File: config.mk
export PLATFORM = asap7
export DESIGN_NAME = adc_code_to_bcd
export DESIGN_NICKNAME = d
export VERILOG_FILES = /design/src/rtl/adc_disp_pkg.sv /design/src/rtl/bin2bcd_seq.sv /design/src/rtl/adc_code_to_bcd.sv
export SDC_FILE = /design/constraint.sdc
export NUM_CORES = 1
export LEC_CHECK = 0
export BUFFER_PORTS_ARGS = -buffer_cell BUFx4_ASAP7_75t_R
export CAP_MARGIN = 20
export CORE_ASPECT_RATIO = 0.5
export CORE_UTILIZATION = 45
export CORNER = BC
export DETAILED_ROUTE_END_ITERATION = 10
export SLEW_MARGIN = 5
export SYNTH_ARGS = -nofsm -noshare
export SYNTH_HDL_FRONTEND = slang
export SYNTH_SLANG_ARGS = --single-unit
File: constraint.sdc
# times in ps, capacitances in fF
create_clock -name clk -period 570 [get_ports clk]
set_input_delay 57 -clock clk [delete_from_list [all_inputs] [get_ports clk]]
set_output_delay 57 -clock clk [all_outputs]
set_load 5 [all_outputs]
File: src/rtl/adc_disp_pkg.sv
// Shared types, sizing constants and helpers for the ADC-code to BCD display path.
package adc_disp_pkg;

    localparam int unsigned CODE_W   = 16;
    localparam int unsigned ACC_W    = 30;
    localparam int unsigned BCD_W    = 16;
    localparam int unsigned MV_MAX   = 9999;
    localparam int unsigned ITER     = 16;
    localparam int unsigned MV_SHIFT = 15;

    typedef enum logic [1:0] {
        StIdle,
        StMult,
        StBcd,
        StDone
    } state_e;

    // Double-dabble correction applied before every left shift.
    function automatic logic [BCD_W-1:0] bcd_adjust(input logic [BCD_W-1:0] v);
        logic [BCD_W-1:0] r;
        r = v;
        for (int i = 0; i < BCD_W / 4; i++) begin
            if (v[4*i +: 4] >= 4'd5) begin
                r[4*i +: 4] = v[4*i +: 4] + 4'd3;
            end
        end
        return r;
    endfunction

    // Accumulator holds code * FSR_MV; dropping 15 bits yields truncated millivolts.
    function automatic logic [BCD_W-1:0] scale_mv(input logic [ACC_W-1:0] acc);
        logic [ACC_W-1:0] s;
        s = acc >> MV_SHIFT;
        if (s > ACC_W'(MV_MAX)) begin
            return BCD_W'(MV_MAX);
        end
        return s[BCD_W-1:0];
    endfunction

endpackage

File: src/rtl/bin2bcd_seq.sv
// Sequential double-dabble: loads on start, then performs one shift per cycle for ITER cycles.
module bin2bcd_seq
    import adc_disp_pkg::*;
(
    input  logic             clk,
    input  logic             reset,
    input  logic             start,
    input  logic [BCD_W-1:0] bin,
    output logic             done,
    output logic [BCD_W-1:0] bcd
);

    logic [BCD_W-1:0] bin_q;
    logic [BCD_W-1:0] bcd_q;
    logic [BCD_W-1:0] bcd_adj;
    logic [3:0]       cnt_q;
    logic             busy_q;
    logic             done_q;

    assign bcd_adj = bcd_adjust(bcd_q);

    always_ff @(posedge clk) begin
        if (reset) begin
            bin_q  <= '0;
            bcd_q  <= '0;
            cnt_q  <= '0;
            busy_q <= 1'b0;
            done_q <= 1'b0;
        end else if (start) begin
            bin_q  <= bin;
            bcd_q  <= '0;
            cnt_q  <= '0;
            busy_q <= 1'b1;
            done_q <= 1'b0;
        end else if (busy_q) begin
            // Top bit of the adjusted value is always zero for inputs up to 9999.
            bcd_q <= BCD_W'({bcd_adj, bin_q[BCD_W-1]});
            bin_q <= bin_q << 1;
            cnt_q <= cnt_q + 4'd1;
            if (cnt_q == 4'(ITER - 1)) begin
                busy_q <= 1'b0;
                done_q <= 1'b1;
            end
        end
    end

    assign done = done_q;
    assign bcd  = bcd_q;

endmodule

File: src/rtl/adc_code_to_bcd.sv
// ADS1115 conversion word -> millivolts -> four held BCD digits (digit3 = thousands).
// Define ADC_BCD_SIGNED_EN to display negative codes by magnitude with a neg flag.
module adc_code_to_bcd
    import adc_disp_pkg::*;
#(
    parameter int unsigned FSR_MV = 4096,
    parameter int unsigned CODE_W = 16
) (
    input  logic              clk,
    input  logic              reset,
    input  logic              in_valid,
    input  logic [CODE_W-1:0] in_code,
    output logic              in_ready,
    output logic              out_valid,
    output logic [3:0]        digit3,
    output logic [3:0]        digit2,
    output logic [3:0]        digit1,
    output logic [3:0]        digit0,
    output logic              neg,
    output logic              overrun
);

    localparam logic [ACC_W-1:0] FsrAcc = ACC_W'(FSR_MV);

    state_e            state_q;
    logic [3:0]        cnt_q;
    logic [CODE_W-1:0] mag_q;
    logic [CODE_W-1:0] mag_in;
    logic [ACC_W-1:0]  acc_q;
    logic [ACC_W-1:0]  acc_d;
    logic [BCD_W-1:0]  digits_q;
    logic              neg_q;
    logic              out_valid_q;
    logic              overrun_q;

    logic              bcd_start;
    logic [BCD_W-1:0]  bcd_bin;
    logic              bcd_done;
    logic [BCD_W-1:0]  bcd_val;

`ifdef ADC_BCD_SIGNED_EN
    logic sign_q;
    // Negation kept CODE_W wide: 0x8000 maps onto itself, i.e. magnitude 32768.
    assign mag_in = in_code[CODE_W-1] ? (~in_code + 1'b1) : in_code;
`else
    assign mag_in = in_code[CODE_W-1] ? '0 : in_code;
`endif

    always_comb begin
        acc_d = acc_q;
        if (mag_q[cnt_q]) begin
            acc_d = acc_q + (FsrAcc << cnt_q);
        end
    end

    // Kick the BCD engine on the edge that folds in the last partial product.
    assign bcd_start = (state_q == StMult) && (cnt_q == 4'(ITER - 1));
    assign bcd_bin   = scale_mv(acc_d);

    bin2bcd_seq u_bin2bcd (
        .clk   (clk),
        .reset (reset),
        .start (bcd_start),
        .bin   (bcd_bin),
        .done  (bcd_done),
        .bcd   (bcd_val)
    );

    always_ff @(posedge clk) begin
        if (reset) begin
            state_q     <= StIdle;
            cnt_q       <= '0;
            mag_q       <= '0;
            acc_q       <= '0;
            digits_q    <= '0;
            neg_q       <= 1'b0;
            out_valid_q <= 1'b0;
            overrun_q   <= 1'b0;
`ifdef ADC_BCD_SIGNED_EN
            sign_q      <= 1'b0;
`endif
        end else begin
            out_valid_q <= 1'b0;
            overrun_q   <= in_valid && (state_q != StIdle);
            unique case (state_q)
                StIdle: begin
                    if (in_valid) begin
                        mag_q   <= mag_in;
                        acc_q   <= '0;
                        cnt_q   <= '0;
                        state_q <= StMult;
`ifdef ADC_BCD_SIGNED_EN
                        sign_q  <= in_code[CODE_W-1];
`endif
                    end
                end
                StMult: begin
                    acc_q <= acc_d;
                    cnt_q <= cnt_q + 4'd1;
                    if (cnt_q == 4'(ITER - 1)) begin
                        cnt_q   <= '0;
                        state_q <= StBcd;
                    end
                end
                StBcd: begin
                    cnt_q <= cnt_q + 4'd1;
                    if (cnt_q == 4'(ITER - 1)) begin
                        cnt_q   <= '0;
                        state_q <= StDone;
                    end
                end
                StDone: begin
                    if (bcd_done) begin
                        digits_q    <= bcd_val;
                        out_valid_q <= 1'b1;
`ifdef ADC_BCD_SIGNED_EN
                        // A negative code that truncates to 0 mV shows as plain 0000.
                        neg_q       <= sign_q && (scale_mv(acc_q) != '0);
`else
                        neg_q       <= 1'b0;
`endif
                    end
                    state_q <= StIdle;
                end
                default: state_q <= StIdle;
            endcase
        end
    end

    assign in_ready  = (state_q == StIdle);
    assign out_valid = out_valid_q;
    assign digit3    = digits_q[15:12];
    assign digit2    = digits_q[11:8];
    assign digit1    = digits_q[7:4];
    assign digit0    = digits_q[3:0];
    assign neg       = neg_q;
    assign overrun   = overrun_q;

endmodule

==> impl_metrics.env, run 1 <==
export IMPL_tns_ps=0
export IMPL_fmax_mhz=2260
export IMPL_crit_fanout=22
export IMPL_vdd_ir_drop_max_uv=1790
export IMPL_wl_per_cell_um=2.15
export IMPL_antenna_cells=0
export IMPL_cap_viol_max_count=0
export IMPL_io_pins=39
export IMPL_cts_buffer_depth=2
export IMPL_firstDrtPassIters=4
export IMPL_path_cells="INVx3 -> OA211x2 -> OR3x1 -> AOI22x1 -> AO21x1 -> OA21x2 -> XNOR2x2 -> NAND2x1 -> OA31x2 -> OA211x2 -> AO32x1"
export IMPL_synth_cell_type_count=42
export IMPL_die_h_um=12.0
export IMPL_area_growth_pct=3.97
export IMPL_grt_ovfl_total=0
export IMPL_vias_per_cell=7.84
export IMPL_required_ps=615
export IMPL_numPlacedInstances=802
export IMPL_ff2ff_setup_slack_ps=128
export IMPL_clk_pin_slew_ps=24
export IMPL_drcViolationCount=0
export IMPL_cp_depth=11
export IMPL_period_needed_ps=442
export IMPL_tritoncts="built"
export IMPL_grt_pass1_vias=5797
export IMPL_finalHoldViolations=0
export IMPL_drive_gt1_share_pct=34.9
export IMPL_numCtsBuffers=9
export IMPL_critPathCaptureType="register"
export IMPL_cts_sinks=95
export IMPL_grt_start_max_net_pins=57
export IMPL_cpLargestDelayFamily="compound AO/OA/AOI/OAI gates"
export IMPL_endpoint="u_bin2bcd.bin_q[4]$_SDFFE_PP0P_"
export IMPL_setup_violations=0
export IMPL_dr_first_iter_drc_count=137
export IMPL_crit_buf_inv=1
export IMPL_grt_first_pass_wirelength_mm=2.84
export IMPL_track_usage_pct=8.12
export IMPL_yosys_warnings=1
export IMPL_die_w_um=22.1
export IMPL_postCtsHoldBufs=0
export IMPL_grtUsagem4_pct=2.71
export IMPL_cp_common_cell="OA211x2"
export IMPL_dp_final_hpwl_mm=1.20
export IMPL_worstSetupPathType="reg -> reg"
export IMPL_initial_core_util_pct=46.6
export IMPL_start_kind="register"
export IMPL_ant_nets=0
export IMPL_min_period_over_period_pct=77.5
export IMPL_synth_avg_cell_area_um2=0.121
export IMPL_die_area_um2=266
export IMPL_vias=6411
export IMPL_syn_nets=767
export IMPL_slowest_delay_ps=94
export IMPL_ys_ff_latch=95
export IMPL_synthFlopType="DFFHQNx1"
export IMPL_arrival_ps=486
export IMPL_crit_path_start="cnt_q[0]$_SDFFE_PP0P_"
export IMPL_async_flop_share_pct=0
export IMPL_slew_headroom_pct=29.5
export IMPL_slowest_stage="DFFHQNx1"
export IMPL_wirelength_mm=1.76
export IMPL_rsz0062_at_grt="false"
export IMPL_worst_slew_pin_slew_ps=225
export IMPL_r2r_cells=11
export IMPL_cts_root_buf="BUFx4"
export IMPL_numPortBuffers=37
export IMPL_gp_congestion=0.553
export IMPL_fin_cells=818
export IMPL_core_area_um2=195
export IMPL_hold_path_class="in -> reg"
export IMPL_netlist_instances=748
export IMPL_r2r_start="cnt_q[0]$_SDFFE_PP0P_"
export IMPL_fp_row_count=36
export IMPL_clock_latency_ps=53
export IMPL_ctsResizeCount=0
export IMPL_leakagePower_nw=65.4
export IMPL_run_status="finished clean"
export IMPL_globalRoutem3Util_pct=15.5
export IMPL_top_usage_layer="M2"
export IMPL_clock_skew_ps=4.52
export IMPL_power_per_cell_area_nw_per_um2=4990
export IMPL_m2_usage_pct=19.9
export IMPL_timing_rr_end="u_bin2bcd.bin_q[4]$_SDFFE_PP0P_"
export IMPL_synth_cell_area_um2=90.8
export IMPL_cts_setup_buffers=0
export IMPL_htree_levels=3
export IMPL_fin_nets=760
export IMPL_seq_area_frac_synth_pct=30.5
export IMPL_report_final_slew_viol_count=0
==> registers in the layout, summed over array words and instances (netlist names) <==
name and cells:
acc_q 18, digits_q 16, u_bin2bcd.bcd 16, u_bin2bcd.bin_q 16, mag_q 15, cnt_q 4, u_bin2bcd.cnt_q 4, state_q 2
out_valid 1, overrun 1, u_bin2bcd.busy_q 1, u_bin2bcd.done 1
==> routing by layer <==
| metal | share of wire [%] | wire length (µm) |
|---|---|---|
| M2 | 45 | 788 |
| M3 | 47 | 824 |
| M4 | 6.9 | 121 |
| M5 | 1.4 | 25 |
| M6 | 0 | 0 |
| M7 | 0 | 0 |
==> placed cells by master, fill, tap and decap left out, types with 16 or more instances in the layout <==
cell       n
AND2x2    54
AND3x1    36
AO21x1    55
AOI21x1   20
BUFx4     46
DFFHQNx1  95
INVx1     65
NAND2x1   63
NOR2x1    35
OA211x2   36
OA21x2    54
OR2x2     17
OR3x1     34
XNOR2x2   16
==> how the worst min path moves through the flow <==
stage                     slack [ps]                     endpoint  depth (start not counted)                   startpoint
after detailed placement          37  u_bin2bcd.done$_SDFFE_PP0P_                          1  u_bin2bcd.done$_SDFFE_PP0P_
final                             31       acc_q[14]$_SDFFE_PP0P_                          2                        reset
after global routing              29       mag_q[13]$_SDFFE_PP0P_                          3                  in_code[13]
after global placement            37  u_bin2bcd.done$_SDFFE_PP0P_                          1  u_bin2bcd.done$_SDFFE_PP0P_
after floorplan                   35  u_bin2bcd.done$_SDFFE_PP0P_                          1  u_bin2bcd.done$_SDFFE_PP0P_
after CTS                         28       acc_q[14]$_SDFFE_PP0P_                          2                        reset
==> where the power goes <==
group	total, mW	internal (mW)	switching, mW	leakage, nW
logic	0.0398	0.0154	0.0243	48.0
clock network	0.176	0.0717	0.104	1.71
registers	0.255	0.252	0.00318	15.7
==> final cells by class <==
cell class | count | area, µm²
Fill cell | 1036 | 100
Timing Repair Buffer | 44 | 4.39
Sequential cell | 95 | 27.7
Tie cell | 1 | 0.0437
Clock inverter | 6 | 1.11
Multi-Input combinational cell | 522 | 54.6
Inverter | 68 | 3.08
Tap cell | 72 | 2.10
Clock buffer | 10 | 1.36
==> cell usage after synthesis, types with 3 or more instances <==
library cell	n	area [µm²]
OAI21x1	9	1.05
AO31x2	4	0.933
NOR3x1	3	0.481
BUFx6f	4	0.583
BUFx2	49	3.57
NAND2x1	63	5.51
INVx1	65	2.84
OR4x1	13	1.33
XOR2x2	4	0.642
AOI22x1	4	0.583
BUFx3	5	0.437
AOI221x1	4	0.816
AND3x1	36	3.15
AND4x1	11	1.12
OAI22x1	11	1.60
AO32x1	12	1.40
AO22x1	3	0.394
AOI21x1	20	2.33
OA21x2	54	5.51
OA211x2	36	4.20
NOR2x1	35	3.06
XNOR2x2	16	2.57
OA31x2	7	1.53
OR2x2	17	1.49
AO21x1	55	4.81
AOI211x1	5	0.875
DFFHQNx1	95	27.7
OR5x1	4	0.467
AND2x2	54	4.72
OR3x1	34	2.97
==> worst register-to-register path, delay by kind of cell, from the launching register on <==
family | cells | stage delay (ps)
AOI/OAI and AO/OA | 7 | 234
xor gates and xnor gates | 1 | 30
buffers and inverters | 1 | 40
DFF | 1 | 94
and+or+nand+nor | 2 | 36
==> through the flow <==
stage	utilization (%)	cell area, µm²	power (mW)	worst slack [ps]	hold WS (ps)
floorplan	-	90.8	0.300	242	35.4
global placement	47.2	91.9	0.305	138	37.3
detailed placement	47.2	91.9	0.305	130	36.6
CTS	48.5	94.4	0.475	132	28.3
global route	48.5	94.4	0.484	113	28.6
finish	48.5	94.4	0.471	128	30.7
==> cells by family (layout without fill, tap and decap cells) <==
family / count (synthesis) / in the layout / synth area share [%]
buf+inv: 130 / 128 / 9.28
fa+ha+maj: 1 / 1 / 0.145
xor+xnor: 20 / 20 / 3.53
other cells: 1 / 1 / 0.0482
flops: 95 / 95 / 30.5
compound gates: 229 / 229 / 29.4
simple gates: 272 / 272 / 27.1
Note: power is estimated with default switching activity, not from simulation.
==> run 2, diff against run 1 <==
==> constraint.sdc (replaced) <==
# times in ps, capacitances in fF
create_clock -name clk -period 439 [get_ports clk]
set_input_delay 43.9 -clock clk [delete_from_list [all_inputs] [get_ports clk]]
set_output_delay 43.9 -clock clk [all_outputs]
set_load 5 [all_outputs]
==> impl_metrics.env, run 2 (synthesized netlist as in run 1, its figures left out) <==
export IMPL_clk_pin_slew_ps=23
export IMPL_cts_root_buf="BUFx4"
export IMPL_fp_row_count=36
export IMPL_hold_path_class="in -> reg"
export IMPL_tritoncts="built"
export IMPL_setup_violations=0
export IMPL_crit_fanout=15
export IMPL_regArea_um2=27.7
export IMPL_arrival_ps=419
export IMPL_fillers=1042
export IMPL_grt_first_pass_wirelength_mm=2.83
export IMPL_path_cells="BUFx3 -> OR2x2 -> OR4x1 -> OA22x2 -> OA21x2 -> OA31x2 -> OA211x2 -> OA21x2 -> AO21x1 -> OA31x2 -> OA211x2 -> AOI221x1"
export IMPL_dr_first_iter_drc_count=161
export IMPL_htree_levels=3
export IMPL_top_register="acc_q"
export IMPL_layout_common_cells="DFFHQNx1, INVx1, NAND2x1"
export IMPL_report_final_slew_viol_count=0
export IMPL_power_mw=0.638
export IMPL_antenna_cells=0
export IMPL_core_area_um2=195
export IMPL_ctsResizeCount=0
export IMPL_vias_per_cell=7.86
export IMPL_vias=6453
export IMPL_grt_ovfl_total=0
export IMPL_slowest_stage="DFFHQNx1"
export IMPL_cpLargestDelayFamily="compound AO/OA/AOI/OAI gates"
export IMPL_gp_congestion=0.556
export IMPL_whs_ps=18.8
export IMPL_die_w_um=22.1
export IMPL_cts_sinks=95
export IMPL_io_pins=39
export IMPL_finalHoldViolations=0
export IMPL_slowest_delay_ps=69
export IMPL_drcViolationCount=0
export IMPL_rsz0062_at_grt="false"
export IMPL_tns_ps=0
export IMPL_min_period_over_period_pct=86.7
export IMPL_fin_nets=764
export IMPL_numPlacedInstances=806
export IMPL_vdd_ir_drop_max_uv=3070
export IMPL_leakagePower_nw=66.2
export IMPL_crit_buf_inv=1
export IMPL_grt_start_max_net_pins=57
export IMPL_largest_reg_flops=18
export IMPL_area_growth_pct=4.22
export IMPL_cts_setup_buffers=0
export IMPL_final_common_cell="DFFHQNx1"
export IMPL_wl_per_cell_um=2.09
export IMPL_numCtsBuffers=9
export IMPL_track_usage_pct=8.03
export IMPL_ff2ff_setup_slack_ps=58
export IMPL_slew_headroom_pct=37.3
export IMPL_numPortBuffers=37
export IMPL_start_kind="register"
export IMPL_ant_nets=0
export IMPL_initial_core_util_pct=46.6
export IMPL_period_needed_ps=381
export IMPL_power_per_cell_area_nw_per_um2=6740
export IMPL_fin_cells=821
export IMPL_required_ps=478
export IMPL_fmax_mhz=2630
export IMPL_multi_input_area_um2=54.6
export IMPL_wirelength_mm=1.72
export IMPL_dp_final_hpwl_mm=1.20
export IMPL_clock_skew_ps=4.63
export IMPL_critPathCaptureType="register"
export IMPL_clock_latency_ps=52
export IMPL_run_status="finished clean"
export IMPL_grt_pass1_vias=5919
export IMPL_die_area_um2=266
export IMPL_worstSetupPathType="reg -> reg"
export IMPL_cts_buffer_depth=2
export IMPL_postCtsHoldBufs=0
export IMPL_die_h_um=12.0
export IMPL_drive_gt1_share_pct=35.1
export IMPL_firstDrtPassIters=4
export IMPL_cap_viol_max_count=0
export IMPL_worst_slew_pin_slew_ps=201
## run 2: changes by cell type in the layout (fill, tap and decap cells not counted), sizes merged
cell	previous run	this run
INV	72	71
CKINVDC	2	0
BUF	54	60
## run 2: power breakdown
part / leakage [nW] / internal, mW / switching, mW / total [mW]
sequential: 15.7 / 0.327 / 0.00350 / 0.331
combinational: 48.5 / 0.0209 / 0.0324 / 0.0533
clock: 2.09 / 0.131 / 0.123 / 0.254
total: 66.2 / 0.479 / 0.159 / 0.638
## run 2: worst reg2reg max path, stage delays in order, from the launching register on
cell and delay, ps:
DFFHQNx1 69, BUFx3 36, OR2x2 29, OR4x1 29, OA22x2 22, OA21x2 17
OA31x2 20, OA211x2 26, OA21x2 22, AO21x1 16, OA31x2 18, OA211x2 44
AOI221x1 21
## run 2: path summary, 6_finish.rpt
check / endpoint / cells past startpoint / start
min: cnt_q[3]$_SDFFE_PP0P_ / 2 / reset
max: u_bin2bcd.bin_q[2]$_SDFFE_PP0P_ / 12 / cnt_q[1]$_SDFFE_PP0P_
min reg2reg: u_bin2bcd.done$_SDFFE_PP0P_ / 1 / u_bin2bcd.done$_SDFFE_PP0P_
max reg2reg: u_bin2bcd.bin_q[2]$_SDFFE_PP0P_ / 12 / cnt_q[1]$_SDFFE_PP0P_
## run 2: final cells by class
type                       count  area share [%]
clock buffer                  12            2.14
clock inverter                 3           0.339
inverter                      68            3.25
multi-input combinational    522            57.7
sequential                    95            29.3
tap                           72            2.22
tie                            1          0.0462
timing repair buffer          48            5.01
## run 2: stage by stage
| stage | util [%] | setup WS [ps] | instance area, µm² |
|---|---|---|---|
| 2_1_floorplan | - | 111 | 90.8 |
| 3_3_place_gp | 47.4 | 65.2 | 92.3 |
| 3_5_place_dp | 47.4 | 61.5 | 92.3 |
| 4_1_cts | 48.6 | 63.2 | 94.6 |
| 5_1_grt | 48.6 | 51.3 | 94.6 |
| 6_report | 48.6 | 58.4 | 94.6 |
## run 2: routing by layer
layer  global-route usage (%)  routed length (µm)  up-vias
M3                       15.1                 798      296
M6                          0                   0        0
M2                       19.7                 750     3541
M7                          0                   0        -
M1                          -                   -     2584
M4                       2.84                 144       32
M5                       1.53                  26        0
==> run 3, diff against run 2 <==
--- a/config.mk
+++ b/config.mk
@@ -11,7 +11,10 @@
 export CORE_UTILIZATION = 45
 export CORNER = BC
 export DETAILED_ROUTE_END_ITERATION = 10
+export SKIP_LAST_GASP = 1
 export SLEW_MARGIN = 5
 export SYNTH_ARGS = -nofsm -noshare
 export SYNTH_HDL_FRONTEND = slang
+export SYNTH_HIERARCHICAL = 1
+export SYNTH_MINIMUM_KEEP_SIZE = 0
 export SYNTH_SLANG_ARGS = --single-unit
==> impl_metrics.env, run 3 <==
export IMPL_layout_common_cells="DFFHQNx1, INVx1, AO21x1"
export IMPL_synth_area_leaders="DFFHQNx1, AO21x1, OA211x2"
export IMPL_period_needed_ps=392
export IMPL_start_kind="register"
export IMPL_clkPwrFrac_pct=35.8
export IMPL_synth_avg_cell_area_um2=0.120
export IMPL_leakagePower_nw=70.4
export IMPL_seq_area_frac_synth_pct=28.3
export IMPL_tns_ps=0
export IMPL_worstSetupPathType="reg -> reg"
export IMPL_async_flop_share_pct=0
export IMPL_synth_cell_type_count=47
export IMPL_fin_nets=833
export IMPL_fp_row_count=38
export IMPL_io_pins=39
export IMPL_dp_slack_ps=47.7
export IMPL_hold_path_class="in -> reg"
export IMPL_swShare_pct=27.2
export IMPL_p_int_mw=0.449
export IMPL_die_w_um=22.8
export IMPL_r2r_cells=14
export IMPL_synth_commonest_cells="DFFHQNx1, INVx1, AO21x1, NOR2x1"
export IMPL_setup_ws_ps=46.6
export IMPL_r2r_start="cnt_q[3]$_SDFFE_PP0P_"
export IMPL_cts_sinks=95
export IMPL_final_common_cell="DFFHQNx1"
export IMPL_whs_ps=6.57
export IMPL_crit_fanout=10
export IMPL_vias_per_cell=7.72
export IMPL_ant_nets=0
export IMPL_seqPwrFrac_pct=53.7
export IMPL_yosys_warnings=33
export IMPL_power_switching_mw=0.167
export IMPL_cpLargestDelayFamily="simple AND/OR/NAND/NOR gates"
export IMPL_fmax_mhz=2550
export IMPL_path_cells="NAND2x1 -> OR3x1 -> FAx1 -> INVx1 -> OR5x1 -> AO32x1 -> OR3x2 -> AO32x1 -> OR5x1 -> AND3x2 -> AOI211x1 -> OA21x2 -> AOI21x1 -> NOR2x1"
export IMPL_cts_root_buf="BUFx4"
export IMPL_clock_skew_ps=4.00
export IMPL_largest_reg_flops=18
export IMPL_synth_cell_area_um2=97.8
export IMPL_track_usage_pct=8.38
export IMPL_synth_largest_area_cell="DFFHQNx1"
export IMPL_drt_m2_wl_um=834
export IMPL_rsz0062_at_grt="false"
export IMPL_wirelength_mm=1.90
export IMPL_die_area_um2=284
export IMPL_core_area_um2=213
export IMPL_dp_final_hpwl_mm=1.37
export IMPL_dr_wl_m4_um=128
export IMPL_run_status="finished clean"
export IMPL_slew_headroom_pct=46.7
export IMPL_postCtsHoldBufs=0
export IMPL_die_h_um=12.4
export IMPL_initial_core_util_pct=45.9
export IMPL_cap_viol_max_count=0
export IMPL_ys_ff_latch=95
export IMPL_htree_levels=3
export IMPL_synthFlopType="DFFHQNx1"
export IMPL_slowest_delay_ps=61
export IMPL_min_from="in_valid"
export IMPL_min_to="overrun$_SDFF_PP0_"
export IMPL_cts_setup_buffers=0
export IMPL_clock_latency_ps=53
export IMPL_netlist_area_leader_share_pct=28.3
export IMPL_finalHoldViolations=0
export IMPL_top_register="acc_q"
export IMPL_drcViolationCount=0
export IMPL_timing_rr_end="u_bin2bcd/bin_q[5]$_SDFFE_PP0P_"
export IMPL_numCtsBuffers=9
export IMPL_required_ps=481
export IMPL_cts_buffer_depth=2
export IMPL_ctsResizeCount=0
export IMPL_grt_start_max_net_pins=41
export IMPL_grt_pass1_vias=6399
export IMPL_critPathCaptureType="register"
export IMPL_gp_congestion=0.571
export IMPL_comb_power_share_pct=10.6
export IMPL_tritoncts="built"
export IMPL_m3_length_um=915
export IMPL_report_final_slew_viol_count=0
export IMPL_netlist_instances=815
export IMPL_drive_gt1_share_pct=34.2
export IMPL_regArea_um2=27.7
export IMPL_min_period_over_period_pct=89.4
export IMPL_arrival_ps=435
export IMPL_multi_input_area_um2=60.7
export IMPL_ff2ff_setup_slack_ps=47
export IMPL_firstDrtPassIters=4
export IMPL_clk_pin_slew_ps=23
export IMPL_setup_violations=0
export IMPL_vias=6902
export IMPL_wl_per_cell_um=2.13
export IMPL_grt_first_pass_wirelength_mm=3.09
export IMPL_area_growth_pct=3.68
export IMPL_synth_most_common_cell="DFFHQNx1"
export IMPL_power_per_cell_area_nw_per_um2=6080
export IMPL_grt_ovfl_total=0
export IMPL_crit_buf_inv=1
export IMPL_cp_depth=14
export IMPL_numPortBuffers=37
export IMPL_antenna_cells=0
export IMPL_slowest_stage="DFFHQNx1"
export IMPL_fillers=1140
export IMPL_dr_first_iter_drc_count=98
export IMPL_hold_path_depth=2
export IMPL_vdd_ir_drop_max_uv=2250
export IMPL_worst_slew_pin_slew_ps=171
export IMPL_power_mw=0.616
-- run 3: routing by layer --
metal / GRT usage (%) / share of wire (%)
M5: 1.40 / 1.3
M4: 3.04 / 6.7
M6: 0 / 0
M7: 0 / 0
M3: 16.8 / 48
M2: 19.4 / 44
-- run 3: per-stage QoR --
step	cells	utilization [%]	instance area, µm²
floorplan	817	-	97.9
global route	894	47.5	101
finish	894	47.5	101
detailed placement	878	46.6	99.5
global placement	878	46.6	99.5
CTS	894	47.5	101
-- run 3: worst max path at each step --
stage,start,to,slack [ps]
final,cnt_q[3]$_SDFFE_PP0P_,u_bin2bcd/bin_q[5]$_SDFFE_PP0P_,47
after global routing,cnt_q[3]$_SDFFE_PP0P_,u_bin2bcd/bin_q[6]$_SDFFE_PP0P_,32
after CTS,cnt_q[3]$_SDFFE_PP0P_,u_bin2bcd/bin_q[5]$_SDFFE_PP0P_,49
after detailed placement,cnt_q[3]$_SDFFE_PP0P_,u_bin2bcd/bin_q[0]$_SDFFE_PP0P_,48
after global placement,cnt_q[3]$_SDFFE_PP0P_,u_bin2bcd/bin_q[0]$_SDFFE_PP0P_,53
after floorplan,cnt_q[0]$_SDFFE_PP0P_,u_bin2bcd/bin_q[0]$_SDFFE_PP0P_,50
-- run 3: final cells by class --
class,instances,share of cell area (%)
clock inverter,4,0.403
tie,3,0.129
timing repair buffer,52,5.13
sequential,95,27.3
multi-input combinational,574,59.9
tap,76,2.19
clock buffer,12,1.52
inverter,78,3.44
-- run 3: power by group through the flow --
stage | sequential [mW] | combinational, mW | clock (mW)
after floorplan | 0.344 | 0.0573 | 0
after global placement | 0.344 | 0.0652 | 0
after detailed placement | 0.344 | 0.0654 | 0
after CTS | 0.331 | 0.0654 | 0.225
after global routing | 0.331 | 0.0681 | 0.234
final | 0.331 | 0.0651 | 0.220
-- run 3: logic make-up (layout without fill, tap and decap cells) --
family	count (synthesis)	in the layout	share of synthesized area (%)
compound gates	248	248	29.8
xor+xnor	18	18	2.95
fa+ha+maj	2	2	0.343
buf+inv	145	146	9.56
flops	95	95	28.3
other cells	1	3	0.0447
simple gates	306	306	29.0
